## src/rtl/pdl_puf_pkg.sv

```systemverilog
// Shared definitions for the PDL arbiter-PUF evaluation controller.
//   state_e     : controller FSM encoding (3-bit)
//   EVAL_CNT_W  : width of the launch/eval counter
//   clog2_f     : ceil(log2(v)) helper usable in localparams
package pdl_puf_pkg;

   localparam int unsigned EVAL_CNT_W = 8;

   typedef enum logic [2:0] {
      StIdle  = 3'd0,
      StSetup = 3'd1,
      StHigh  = 3'd2,
      StLow   = 3'd3,
      StDone  = 3'd4
   } state_e;

   // Returns at least 1 so a counter never collapses to zero width.
   function automatic int unsigned clog2_f(input int unsigned v);
      int unsigned r;
      r = 0;
      while ((32'd1 << r) < v) begin
         r = r + 1;
      end
      return (r == 0) ? 1 : r;
   endfunction

endpackage

```

## src/rtl/pdl_eval_ctrl_if.sv

```systemverilog
// Signal bundle between the PUF evaluation controller and its neighbours.
//   start/challenge/resp_ready/arb_out : into the controller
//   select_tp/select_btm/launch        : to the pdl_switch chain
//   busy/resp/ones_cnt/resp_valid      : status and response
// modport slave is the controller side; master is the driver/consumer side.
interface pdl_eval_ctrl_if #(
   parameter int unsigned N_STAGES = 64
) ();

   logic                    start;
   logic [2*N_STAGES-1:0]   challenge;
   logic [N_STAGES-1:0]     select_tp;
   logic [N_STAGES-1:0]     select_btm;
   logic                    launch;
   logic                    arb_out;
   logic                    busy;
   logic                    resp;
   logic [7:0]              ones_cnt;
   logic                    resp_valid;
   logic                    resp_ready;

   modport master (
      output start, challenge, arb_out, resp_ready,
      input  select_tp, select_btm, launch, busy, resp, ones_cnt, resp_valid
   );

   modport slave (
      input  start, challenge, arb_out, resp_ready,
      output select_tp, select_btm, launch, busy, resp, ones_cnt, resp_valid
   );

endinterface

```

## src/rtl/arb_sync.sv

```systemverilog
// Two-flop synchronizer for the asynchronous arbiter output.
//   clk, rst_n : clock, async active-low reset (both flops clear to 0)
//   d_i        : asynchronous input
//   q_o        : synchronized output
module arb_sync (
   input  logic clk,
   input  logic rst_n,
   input  logic d_i,
   output logic q_o
);

   logic [1:0] sync_q;

   always_ff @(posedge clk or negedge rst_n) begin
      if (!rst_n) begin
         sync_q <= 2'b00;
      end else begin
         sync_q <= {sync_q[0], d_i};
      end
   end

   assign q_o = sync_q[1];

endmodule

```

## src/rtl/pdl_eval_ctrl.sv

```systemverilog
// PDL arbiter-PUF evaluation controller: latches a challenge onto the switch-chain
// selects, fires N_EVAL launch pulses, samples the synchronized arbiter output at the
// end of each high phase and majority-votes the samples into one response bit.
//   clk, rst_n : clock, async active-low reset
//   bus        : pdl_eval_ctrl_if.slave (request, chain drive, arbiter input, response)
module pdl_eval_ctrl
   import pdl_puf_pkg::*;
#(
   parameter int unsigned N_STAGES   = 64,
   parameter int unsigned N_EVAL     = 15,
   parameter int unsigned SETUP_CYC  = 4,
   parameter int unsigned SETTLE_CYC = 16
) (
   input  logic             clk,
   input  logic             rst_n,
   pdl_eval_ctrl_if.slave   bus
);

   if (SETTLE_CYC < 3) begin : g_bad_settle
      $error("pdl_eval_ctrl: SETTLE_CYC must be at least 3");
   end
   if (SETUP_CYC < 1) begin : g_bad_setup
      $error("pdl_eval_ctrl: SETUP_CYC must be at least 1");
   end
   if (N_EVAL < 1 || N_EVAL > 255) begin : g_bad_eval
      $error("pdl_eval_ctrl: N_EVAL must be in 1..255");
   end

   localparam int unsigned CNT_MAX = (SETUP_CYC > SETTLE_CYC) ? SETUP_CYC : SETTLE_CYC;
   localparam int unsigned CNT_W   = clog2_f(CNT_MAX + 1);

   // SETUP counts 0..SETUP_CYC: one cycle for the freshly latched selects to reach the
   // chain, then SETUP_CYC full hold cycles before the first launch edge.
   localparam logic [CNT_W-1:0]      SETUP_LAST  = CNT_W'(SETUP_CYC);
   localparam logic [CNT_W-1:0]      SETTLE_LAST = CNT_W'(SETTLE_CYC - 1);
   localparam logic [EVAL_CNT_W-1:0] EVAL_LAST   = EVAL_CNT_W'(N_EVAL - 1);
   localparam logic [7:0]            ONES_MAX    = 8'(N_EVAL);
   localparam logic [7:0]            ONES_HALF   = 8'(N_EVAL / 2);

   state_e                  state_q;
   logic [CNT_W-1:0]        cnt_q;
   logic [EVAL_CNT_W-1:0]   eval_q;
   logic [N_STAGES-1:0]     sel_tp_q;
   logic [N_STAGES-1:0]     sel_btm_q;
   logic                    launch_q;
   logic                    resp_q;
   logic [7:0]              ones_q;
   logic                    valid_q;
   logic                    busy_q;
   logic                    arb_synced;

   (* keep_hierarchy = "yes" *)
   arb_sync u_arb_sync (
      .clk   (clk),
      .rst_n (rst_n),
      .d_i   (bus.arb_out),
      .q_o   (arb_synced)
   );

   always_ff @(posedge clk or negedge rst_n) begin
      if (!rst_n) begin
         state_q   <= StIdle;
         cnt_q     <= '0;
         eval_q    <= '0;
         sel_tp_q  <= '0;
         sel_btm_q <= '0;
         launch_q  <= 1'b0;
         resp_q    <= 1'b0;
         ones_q    <= '0;
         valid_q   <= 1'b0;
         busy_q    <= 1'b0;
      end else begin
         unique case (state_q)
            StIdle: begin
               if (bus.start) begin
                  sel_tp_q  <= bus.challenge[N_STAGES-1:0];
                  sel_btm_q <= bus.challenge[2*N_STAGES-1:N_STAGES];
                  ones_q    <= '0;
                  eval_q    <= '0;
                  cnt_q     <= '0;
                  resp_q    <= 1'b0;
                  busy_q    <= 1'b1;
                  state_q   <= StSetup;
               end
            end
            StSetup: begin
               if (cnt_q == SETUP_LAST) begin
                  cnt_q    <= '0;
                  launch_q <= 1'b1;
                  state_q  <= StHigh;
               end else begin
                  cnt_q <= cnt_q + 1'b1;
               end
            end
            StHigh: begin
               if (cnt_q == SETTLE_LAST) begin
                  cnt_q    <= '0;
                  launch_q <= 1'b0;
                  state_q  <= StLow;
                  if (arb_synced && (ones_q < ONES_MAX)) begin
                     ones_q <= ones_q + 8'd1;
                  end
               end else begin
                  cnt_q <= cnt_q + 1'b1;
               end
            end
            StLow: begin
               if (cnt_q == SETTLE_LAST) begin
                  cnt_q  <= '0;
                  eval_q <= eval_q + 1'b1;
                  if (eval_q == EVAL_LAST) begin
                     // ones_q is final here: the last sample landed on the HIGH exit.
                     resp_q  <= (ones_q > ONES_HALF);
                     valid_q <= 1'b1;
                     state_q <= StDone;
                  end else begin
                     launch_q <= 1'b1;
                     state_q  <= StHigh;
                  end
               end else begin
                  cnt_q <= cnt_q + 1'b1;
               end
            end
            StDone: begin
               if (bus.resp_ready) begin
                  valid_q <= 1'b0;
                  busy_q  <= 1'b0;
                  state_q <= StIdle;
               end
            end
            default: begin
               state_q <= StIdle;
            end
         endcase
      end
   end

   assign bus.select_tp  = sel_tp_q;
   assign bus.select_btm = sel_btm_q;
   assign bus.launch     = launch_q;
   assign bus.busy       = busy_q;
   assign bus.resp       = resp_q;
   assign bus.ones_cnt   = ones_q;
   assign bus.resp_valid = valid_q;

   ones_cnt_bound_a: assert property (@(posedge clk) disable iff (!rst_n)
      ones_q <= ONES_MAX);

endmodule

```

## src/flat_wrapper.sv

```systemverilog
// flat-port wrapper written by rule: the top's interface ports become plain ports
module pdl_eval_ctrl_flat import pdl_puf_pkg::*;
#(
   parameter int unsigned N_STAGES   = 64,
   parameter int unsigned N_EVAL     = 15,
   parameter int unsigned SETUP_CYC  = 4,
   parameter int unsigned SETTLE_CYC = 16
)
  (clk, rst_n, bus_start, bus_challenge, bus_arb_out, bus_resp_ready, bus_select_tp, bus_select_btm, bus_launch, bus_busy, bus_resp, bus_ones_cnt, bus_resp_valid);
  pdl_eval_ctrl_if #(.N_STAGES(N_STAGES)) bus_i ();
  input  logic clk;
  input  logic rst_n;
  input wire logic [$bits(bus_i.start)-1:0] bus_start;
  input wire logic [$bits(bus_i.challenge)-1:0] bus_challenge;
  input wire logic [$bits(bus_i.arb_out)-1:0] bus_arb_out;
  input wire logic [$bits(bus_i.resp_ready)-1:0] bus_resp_ready;
  output wire logic [$bits(bus_i.select_tp)-1:0] bus_select_tp;
  output wire logic [$bits(bus_i.select_btm)-1:0] bus_select_btm;
  output wire logic [$bits(bus_i.launch)-1:0] bus_launch;
  output wire logic [$bits(bus_i.busy)-1:0] bus_busy;
  output wire logic [$bits(bus_i.resp)-1:0] bus_resp;
  output wire logic [$bits(bus_i.ones_cnt)-1:0] bus_ones_cnt;
  output wire logic [$bits(bus_i.resp_valid)-1:0] bus_resp_valid;
  assign bus_i.start = bus_start;
  assign bus_i.challenge = bus_challenge;
  assign bus_i.arb_out = bus_arb_out;
  assign bus_i.resp_ready = bus_resp_ready;
  assign bus_select_tp = bus_i.select_tp;
  assign bus_select_btm = bus_i.select_btm;
  assign bus_launch = bus_i.launch;
  assign bus_busy = bus_i.busy;
  assign bus_resp = bus_i.resp;
  assign bus_ones_cnt = bus_i.ones_cnt;
  assign bus_resp_valid = bus_i.resp_valid;
  pdl_eval_ctrl #(.N_STAGES(N_STAGES), .N_EVAL(N_EVAL), .SETUP_CYC(SETUP_CYC), .SETTLE_CYC(SETTLE_CYC)) u_core (.clk(clk), .rst_n(rst_n), .bus(bus_i));
endmodule
```

## config.mk

```make
export PLATFORM = asap7
export DESIGN_NAME = pdl_eval_ctrl_flat
export DESIGN_NICKNAME = d
export VERILOG_FILES = /design/src/rtl/pdl_puf_pkg.sv /design/src/rtl/pdl_eval_ctrl_if.sv /design/src/rtl/arb_sync.sv /design/src/rtl/pdl_eval_ctrl.sv /design/src/flat_wrapper.sv
export SDC_FILE = /design/constraint.sdc
export NUM_CORES = 1
export LEC_CHECK = 0
export BUFFER_PORTS_ARGS = -buffer_cell BUFx2_ASAP7_75t_R
export CORE_MARGIN = 1.2
export CORE_UTILIZATION = 35
export CORNER = TC
export DETAILED_ROUTE_END_ITERATION = 10
export REMOVE_ABC_BUFFERS = 1
export SLEW_MARGIN = 25
export SYNTH_ARGS = -nofsm -noshare
export SYNTH_HDL_FRONTEND = slang
export SYNTH_SLANG_ARGS = --single-unit
```

## constraint.sdc

```tcl
# times in ps, capacitances in fF
create_clock -name clk -period 850 [get_ports clk]
set_clock_uncertainty 20 [all_clocks]
set_input_delay 85 -clock clk [delete_from_list [all_inputs] [get_ports clk]]
set_output_delay 85 -clock clk [all_outputs]
set_load 3 [all_outputs]
```

==> metrics.txt, run 1 <==
Initial Utilization=35.9%; crit path DAT=404 ps; CP max stage cell=DFFASRHQNx1; FF+latch count, synth=158; Synth top area share=58.5%; Post-CTS Resized=0; status=complete, no violations; syn avg cell area=0.144 µm²; largest net degree at the start of global routing=138; Leak=104 nW; synth unique cells=30; part of the power in registers=38.4%; Clk Latency, worst-skew pair=85 ps; num rows=62; Die W=19.5 µm; CTS root buffer=BUFx4; crit path kind=reg2reg; unrepaired setup endpoints after global routing=no; Vert. Die Dim=19.5 µm; postcts setup bufs=0; worst vdd ir=2350 µV; Hold WS=9.27 ps; Critical Path RT=894 ps; Slew Limit Fails=0; Pint=657 µW; worst-path cell chain=INVx1, OR3x1, OA21x2, OR4x1, XOR2x2, AND2x2; first-pass GRT wire length=3.71 mm; share of cells above drive strength 1=41.0%; Max clock buf depth=2; wl on M2=907 µm; CP Max Fanout=11; vias per cell=5.88; combinational share of power=43.2%; antenna cells=0; M4 wire length=289 µm; Slew @ Worst Pin=163 ps; global route overflow=0; DP HPWL=1.73 mm; area delta synth->final=34.6%; Synth area leaders=DFFASRHQNx1, AO21x1, AND2x2; Sw Share=36.6%; DRT antenna net count=0; clock buffer count from CTS=17; Hold Vio Cnt, Final=0; Seq/Total Area, Yosys=58.5%; PD cells=7510 nW/µm²; Setup WS pre-CTS=476 ps; # fillers=1580; final setup TNS=0 ps; PortBufs=272; multi-input logic area=33.0 µm²; drt total wl=2.40 mm; Max-Cap Viols=0; All-Layer GR Usage=7.61%; Hold Crit Class=in2reg; RD Place Congestion=0.533; synthesized area=102 µm²; FF/Latch Area=59.9 µm²; highest routed metal layer=M5; Clock power frac=18.4%; Top delay family on crit path=simple AND/OR/NAND/NOR gates; vias=7474; Worst Slack Setup Final=490 ps; Wirelength per Cell=1.89 µm; TritonCTS clock tree=built; Nets=1270; slowest cell delay on critical path=98 ps; Ports=273; post-route DRC violation count=0; WL M3=1.01 mm; Worst setup SP type=flip-flop; Clk pin slew, worst setup/hold paths=17 ps; Worst setup EP type=flip-flop; vias in the first global route=7016; core area=286 µm²; Post-Synthesis Cells=711; yosys warns=2; CP bufs+invs=1; drt first pass iters=4; Fmax=2.78 GHz; post-synth top area cell=DFFASRHQNx1; Slew HR=49.1%; Sw Pwr=380 µW; CTS sink cnt=158; Util after Layout=48.3%; # H-tree levels=4; final setup violation count=0; part of the cycle the worst path needs=42.4%; Starting DRT DRC Count=202; Die ar.=381 µm²; Tmin final=360 ps
-- power groups by stage --
stage | Combinational [mW] | Clock, mW | Sequential [mW]
after floorplan | 0.300 | 0 | 0.397
after global placement | 0.448 | 0 | 0.401
after detailed placement | 0.448 | 0 | 0.403
after CTS | 0.450 | 0.194 | 0.398
after global routing | 0.473 | 0.200 | 0.403
final | 0.448 | 0.190 | 0.398
-- placed cells by master (no fill, tap or decap), types with 3 or more instances in the layout --
cell         synthesis  final
BUFx24               0      3
OR3x1                9      9
NAND2x1             11     11
NOR2x1              14     14
AO21x1             135    135
OA21x2               8      8
AND4x1               6      6
BUFx10               0     18
INVx1              151    151
TIEHIx1              2    158
AND5x1               3      3
BUFx16f              0      3
INVx4                0      3
OR2x2                3      3
AO21x2               3      3
AND2x2             131    131
AND3x1              12     12
AOI21x1              5      5
BUFx2               31    276
OR4x1                7      7
DFFASRHQNx1        158    158
OAI21x1              3      3
INVx3                2      5
-- metrics by stage --
step / instances / cell area [µm²] / power [mW]
after detailed placement: 1232 / 131 / 0.851
after floorplan: 832 / 107 / 0.697
after global placement: 1232 / 131 / 0.849
after CTS: 1265 / 136 / 1.04
final: 1272 / 138 / 1.04
after global routing: 1272 / 138 / 1.08
-- per-layer routing --
metal | up-vias | track usage, %
M7 | - | 0
M6 | 0 | 0
M5 | 0 | 3.90
M4 | 182 | 4.97
M3 | 448 | 13.0
M2 | 3970 | 16.2
M1 | 2874 | -
-- synthesized netlist by cell type --
library cell and n:
OR3x1 9, XOR2x2 2, DFFASRHQNx1 158, AND2x2 131
XNOR2x2 1, AND4x1 6, AO22x1 2, AOI21x1 5
AND5x1 3, BUFx3 2, INVx3 2, AO21x2 3
OA21x2 8, AND2x4 1, BUFx2 31, TIEHIx1 2
OR4x1 7, OAI21x1 3, INVx1 151, AND3x2 1
BUFx6f 2, OA211x2 2, AND3x1 12, NAND2x2 1
NOR2x1 14, NAND2x1 11, OR2x2 3, AO32x1 1
AO21x1 135, OR5x1 2
-- repair_timing --
| action | 4_1_cts | 5_1_grt |
|---|---|---|
| hold endpoints to repair | 2 | 1 |
| endpoints found under the setup margin | 0 | 0 |
| hold buffers | 3 | 1 |
-- worst paths after layout --
path / slack [ps] / startpoint / depth (start not counted) / to
hold / removal: 9 / bus_resp_ready / 3 / u_core.state_q[2]
min in group asynchronous: 10 / rst_n / 2 / u_core.bus.select_tp[57]
max in group asynchronous: 619 / rst_n / 5 / u_core.bus.select_btm[39]
setup / recovery: 490 / u_core.state_q[2] / 6 / u_core.eval_q[3]
setup reg to reg: 490 / u_core.state_q[2] / 6 / u_core.eval_q[3]
hold reg to reg: 28 / u_core.u_arb_sync/sync_q[0] / 1 / u_core.u_arb_sync/sync_q[1]
-- cell type report --
cell class	instances	share of cell area, %
Clock buffer	22	3.04
Timing Repair Buffer	286	16.6
Tie cell	158	5.01
Multi-Input combinational cell	363	23.9
Clock inverter	8	0.497
Inverter	153	4.89
Tap cell	124	2.62
Sequential cell	158	43.4
-- sequential cells by signal, summed over array words and instances (netlist names), 2 cells and up --
signal	flops
u_core.bus.select_btm	64
u_core.cnt_q	5
u_core.bus.ones_cnt	8
u_core.u_arb_sync/sync_q	2
u_core.eval_q	8
u_core.bus.select_tp	64
u_core.state_q	3
-- cells by family (layout without fill, tap and decap cells) --
family | count (synthesis) | count (layout) | share of synthesized area, %
XOR/XNOR | 3 | 3 | 0.470
AND/OR/NAND/NOR | 201 | 201 | 17.6
other | 2 | 158 | 0.0854
AO/OA/AOI/OAI | 159 | 159 | 14.1
buffers and inverters | 188 | 469 | 9.25
flip-flops | 158 | 158 | 58.5
-- tightest hold or removal path: stages --
cell and delay [ps]:
BUFx2 15, OR3x1 18, NAND2x1 9
Note: power is estimated with default switching activity, not from simulation.
==> inputs of run 2 (changes only) <==
Clock period 850 ps to 370 ps, I/O delays scaled along.
==> run 2 against run 1 <==
Against the previous run:
- global-route usage rose by 0.94 points
- design area rose by 19%
- worst setup slack worse by 480 ps
- first-iteration DRC count grew 14%
- clock power rose by 140%
- register-to-register slack got worse by 480 ps
- power is 140% higher
- flip-flop and latch count is the same
- critical endpoint is now u_core.bus.select_btm[11]
- critical path depth unchanged
- final cell count is 29% higher
==> metrics.txt, run 2 (synthesis gave the netlist of run 1 again) <==
drt total wl=2.79 mm (+16%); commonest cells after routing, fill and taps aside=BUFx2, DFFASRHQNx1, TIEHIx1, INVx1, AO21x1; CTS root buffer=BUFx4; CP Max Fanout=72 (+61); share of cells above drive strength 1=55.5% (+14 points); Placed Cells=1239 (+0.57%); part of the cycle the worst path needs=97.6% (+55 points); Clk Latency, worst-skew pair=84 ps (about the same); combinational share of power=44.9% (+1.7 points); PortBufs=272 (unchanged); largest net degree at the start of global routing=138 (unchanged); Worst Slack Setup Final=8.95 ps (-481 ps); Nets=1642 (+29%); # hold bufs at CTS=256 (+253); Clk pin slew, worst setup/hold paths=18 ps (about the same); drt first pass iters=4 (unchanged); Clock power frac=18.4% (about the same); Post-CTS Resized=0 (unchanged); postcts setup bufs=0 (unchanged); Slew HR=31.7% (-17 points); most common cell after layout, fill and taps aside=BUFx2; CTS sink cnt=158 (unchanged); Starting DRT DRC Count=231 (+14%); core area=286 µm² (unchanged); Max clock buf depth=2 (unchanged); # fillers=1506 (-4.7%); RD Place Congestion=0.543 (+2.0%); TritonCTS clock tree=built; crit path DAT=407 ps (+3 ps); total power draw=2.48 mW (+140%); status=complete, no violations; Fmax=2.77 GHz (-0.27%); Sw Share=37.9% (+1.3 points); crit path kind=reg2reg; final setup TNS=0 ps (unchanged); PD cells=15000 nW/µm² (+100%); post-route insts no fill=1645 (+29%); Slew @ Worst Pin=219 ps (+55.7 ps); Slew Limit Fails=0 (unchanged); Die W=19.5 µm (unchanged); Critical Path RT=416 ps (-478 ps); WL M3=1.34 mm (+33%); Sw Pwr=938 µW (+150%); Max-Cap Viols=0 (unchanged); Initial Utilization=35.9% (unchanged); vias=9428 (+26%); vias per cell=5.73 (-2.5%); clock buffer count from CTS=17 (unchanged); Wirelength per Cell=1.70 µm (-10%); Worst setup EP type=flip-flop; Tmin final=361 ps (+0.971 ps); worst vdd ir=4840 µV (+110%); part of the power in registers=36.7% (-1.7 points); # H-tree levels=4 (unchanged); global route overflow=0 (unchanged); Hold Crit Class=in2reg; DP HPWL=1.80 mm (+4.4%); Setup WS pre-CTS=35.6 ps (-440 ps); All-Layer GR Usage=8.55% (+0.94 points); num rows=62 (unchanged); final setup violation count=0 (unchanged); Die ar.=381 µm² (unchanged); area delta synth->final=60.7%; Ports=273 (unchanged); post-route DRC violation count=0 (unchanged); M4 wire length=349 µm (+21%); DRT antenna net count=0 (unchanged); vias in the first global route=8614 (+23%); Pint=1.54 mW (+130%); first-pass GRT wire length=4.23 mm (+14%); Hold Vio Cnt, Final=0 (unchanged); antenna cells=0 (unchanged); Vert. Die Dim=19.5 µm (unchanged); Util after Layout=57.6% (+9.3 points); unrepaired setup endpoints after global routing=no; Leak=132 nW (+27%); Worst setup SP type=flip-flop; wl on M2=933 µm (+2.9%)
-- run 2: changes by cell type in the layout (fill, tap and decap cells not counted), sizes merged --
cell,delta
BUF,+368
CKINVDC,+2
INV,+3
-- run 2: routing by layer --
layer	GRT usage (%)	vias to the layer above	share of wire [%]
M4	4.98	184	13
M5	3.85	2	6.1
M6	0	0	0
M7	0	-	0
M3	16.4	653	48
M2	17.1	4970	33
M1	-	3619	-
-- run 2: final cells by class --
class | count | area (µm²) | share of cell area, %
sequential | 158 | 59.9 | 36.4
tap | 124 | 3.62 | 2.20
clock buffer | 18 | 3.57 | 2.17
clock inverter | 13 | 1.95 | 1.19
timing repair buffer | 658 | 48.9 | 29.7
tie | 158 | 6.91 | 4.20
multi-input combinational | 363 | 33.0 | 20.1
inverter | 153 | 6.75 | 4.10
-- run 2: worst max-delay path, cell delays in order (launching register included) --
cell         delay [ps]
DFFASRHQNx1          71
BUFx3                38
AND4x1               43
BUFx10               31
AND2x2               44
BUFx2                19
AO21x1               18
-- run 2: power by group through the flow --
stage / Clock, mW / Combinational, mW / Sequential (mW)
floorplan: 0 / 0.690 / 0.911
global placement: 0 / 1.04 / 0.916
detailed placement: 0 / 1.04 / 0.919
CTS: 0.461 / 1.09 / 0.909
global route: 0.476 / 1.17 / 0.921
finish: 0.455 / 1.11 / 0.908
-- run 2: worst paths after layout --
kind,start,to,slack (ps),cells past startpoint
setup / recovery,u_core.state_q[0],u_core.bus.select_btm[11],9,6
hold / removal,bus_challenge[95],u_core.bus.select_btm[31],4,5
setup reg to reg,u_core.state_q[0],u_core.bus.select_btm[11],9,6
hold reg to reg,u_core.u_arb_sync/sync_q[0],u_core.u_arb_sync/sync_q[1],27,1
max in group asynchronous,rst_n,u_core.bus.select_btm[15],181,7
min in group asynchronous,rst_n,u_core.bus.launch,5,5
-- run 2: metrics by stage --
stage	cell area [µm²]	hold WS (ps)
3_3_place_gp	131	22.7
6_report	165	3.64
2_1_floorplan	107	-4.16
4_1_cts	156	-33.9
5_1_grt	165	-0.265
3_5_place_dp	131	23.0
==> inputs of run 3 (changes only) <==
Settings changed: PLACE_DENSITY from default to 0.57.
==> run 3 against run 2 <==
Against the previous run:
- worst setup slack better by 5.7 ps
- design area is 0.52% lower
- combinational power hardly changed
- largest power group unchanged
- largest cell class unchanged
- global-route usage is 0.084 points higher
- utilization is 0.30 points lower
- hold slack worse by 0.10 ps
- non-clock buffer count is 10 lower
- register-to-register slack better by 6 ps
- wire length is 0.86% lower
- critical path depth is 1 lower
==> metrics.txt, run 3 (synthesis gave the netlist of run 1 again) <==
status=complete, no violations; final setup violation count=0 (unchanged); Die W=19.5 µm (unchanged); All-Layer GR Usage=8.63% (+0.084 points); vias per cell=5.64 (-1.6%); postcts setup bufs=0 (unchanged); Vert. Die Dim=19.5 µm (unchanged); antenna cells=0 (unchanged); DRT antenna net count=0 (unchanged); Clk pin slew, worst setup/hold paths=16 ps (about the same); crit path DAT=413 ps (+7 ps); Sw Share=36.6% (-1.3 points); global-route track usage on M3=16.3% (-0.039 points); commonest cells after routing, fill and taps aside=BUFx2, DFFASRHQNx1, TIEHIx1, INVx1, AO21x1; RD Place Congestion=0.545 (+0.29%); vias in the first global route=8389 (-2.6%); PortBufs=272 (unchanged); drt first pass iters=4 (unchanged); Worst setup EP type=flip-flop; Max-Cap Viols=0 (unchanged); Slew @ Worst Pin=178 ps (-40.3 ps); Slew HR=44.3% (+13 points); part of the cycle the worst path needs=96.0% (-1.5 points); Hold WS=3.54 ps (-0.101 ps); Initial Utilization=35.9% (unchanged); most common cell after layout, fill and taps aside=BUFx2; CP Max Fanout=137 (+90%); post-route insts no fill=1636 (-0.55%); Clock power frac=18.0% (-0.4 points); PD cells=15100 nW/µm² (about the same); Fmax=2.81 GHz (+1.6%); final setup TNS=0 ps (unchanged); Slew Limit Fails=0 (unchanged); Hold Vio Cnt, Final=0 (unchanged); GRT busiest layer=M2; M4 Usage GRT=5.29% (+0.30 points); Critical Path RT=428 ps (+12 ps); crit path kind=reg2reg; Worst setup SP type=flip-flop; Placed Cells=1237 (-0.16%); Starting DRT DRC Count=158 (-32%); global routing usage on M2=17.8% (+0.65 points); post-route DRC violation count=0 (unchanged); CTS sink cnt=158 (unchanged); Wirelength per Cell=1.69 µm (-0.32%); Die ar.=381 µm² (unchanged); share of cells above drive strength 1=55.2% (-0.26 points); # H-tree levels=4 (unchanged); Hold Crit Class=in2async; unrepaired setup endpoints after global routing=no; Nets=1632 (-0.61%); vias=9226 (-2.1%); largest net degree at the start of global routing=138 (unchanged); core area=286 µm² (unchanged); Ports=273 (unchanged); drt total wl=2.77 mm (-0.86%); Tmin final=355 ps (-5.73 ps); global route overflow=0 (unchanged); CTS root buffer=BUFx4; first-pass GRT wire length=4.24 mm (+0.12%); Max clock buf depth=2 (unchanged); worst vdd ir=4740 µV (-2.1%); Sw Pwr=901 µW (-3.9%); DP HPWL=1.79 mm (-0.56%); Leak=132 nW (-0.31%); part of the power in registers=36.8% (about the same); TritonCTS clock tree=built; Clk Latency, worst-skew pair=84 ps (about the same); area delta synth->final=59.8%; num rows=62 (unchanged); Post-CTS Resized=0 (unchanged); Pint=1.56 mW (+1.7%); combinational share of power=45.1% (+0.2 points); clock buffer count from CTS=17 (unchanged)
[run 3: cell count changes in the layout (fill, tap and decap cells not counted), moves of 2 or more]
cell	delta
INVx6	-6
BUFx2	-4
INVx4	+3
BUFx12f	+2
BUFx3	-2
BUFx8	+2
CKINVDCx6p67	-2
INVx8	-2
[run 3: layout make-up]
class | count | area [µm²]
tie cells | 158 | 6.91
inverters | 153 | 6.75
fillers | 1495 | 122
repair buffers | 648 | 48.5
flip-flops and latches | 158 | 59.9
well taps | 124 | 3.62
clock buffers | 25 | 4.42
multi-input cells | 363 | 33.0
clock inverters | 7 | 0.627
[run 3: worst max-delay path: stages, from the launching register on]
cell and delay [ps]:
DFFASRHQNx1 93, NAND2x2 24, OR3x1 43, BUFx24 40, OA21x2 54, BUFx2 20
[run 3: path summary, 6_finish.rpt]
| kind | from | end | slack, ps | depth (start not counted) |
|---|---|---|---|---|
| min in group clk | bus_challenge[57] | u_core.bus.select_tp[57] | 5 | 5 |
| max | u_core.state_q[1] | u_core.bus.select_tp[6] | 15 | 5 |
| max reg2reg | u_core.state_q[1] | u_core.bus.select_tp[6] | 15 | 5 |
| min reg2reg | u_core.u_arb_sync/sync_q[0] | u_core.u_arb_sync/sync_q[1] | 33 | 1 |
| min | rst_n | u_core.eval_q[0] | 4 | 5 |
| max in group asynchronous | rst_n | u_core.bus.select_btm[20] | 227 | 7 |
[run 3: routing by layer]
layer  part of all wire [%]  wire [µm]  up-vias
M7                        0          0        -
M5                      5.1        142        0
M4                       13        352      160
M1                        -          -     3600
M6                        0          0        0
M3                       47       1310      579
M2                       35        962     4887
[run 3: timing repair]
item,CTS,global route
hold buffers,256,109
setup endpoints to repair,0,0
hold endpoints to repair,184,57
[run 3: per-stage QoR]
stage / setup WS, ps / instance area [µm²] / power (mW) / util (%)
5_1_grt: 18.2 / 164 / 2.56 / 57.3
4_1_cts: 32.5 / 155 / 2.46 / 54.4
6_report: 14.7 / 164 / 2.46 / 57.3
3_3_place_gp: 37.1 / 132 / 1.96 / 46.1
2_1_floorplan: -297 / 107 / 1.60 / -
3_5_place_dp: 34.3 / 132 / 1.96 / 46.1
[run 3: power by group through the flow]
stage	Combinational (mW)	Sequential (mW)	Clock (mW)
after detailed placement	1.05	0.916	0
final	1.11	0.908	0.445
after global routing	1.17	0.920	0.468
after CTS	1.10	0.907	0.453
after floorplan	0.690	0.911	0
after global placement	1.05	0.914	0
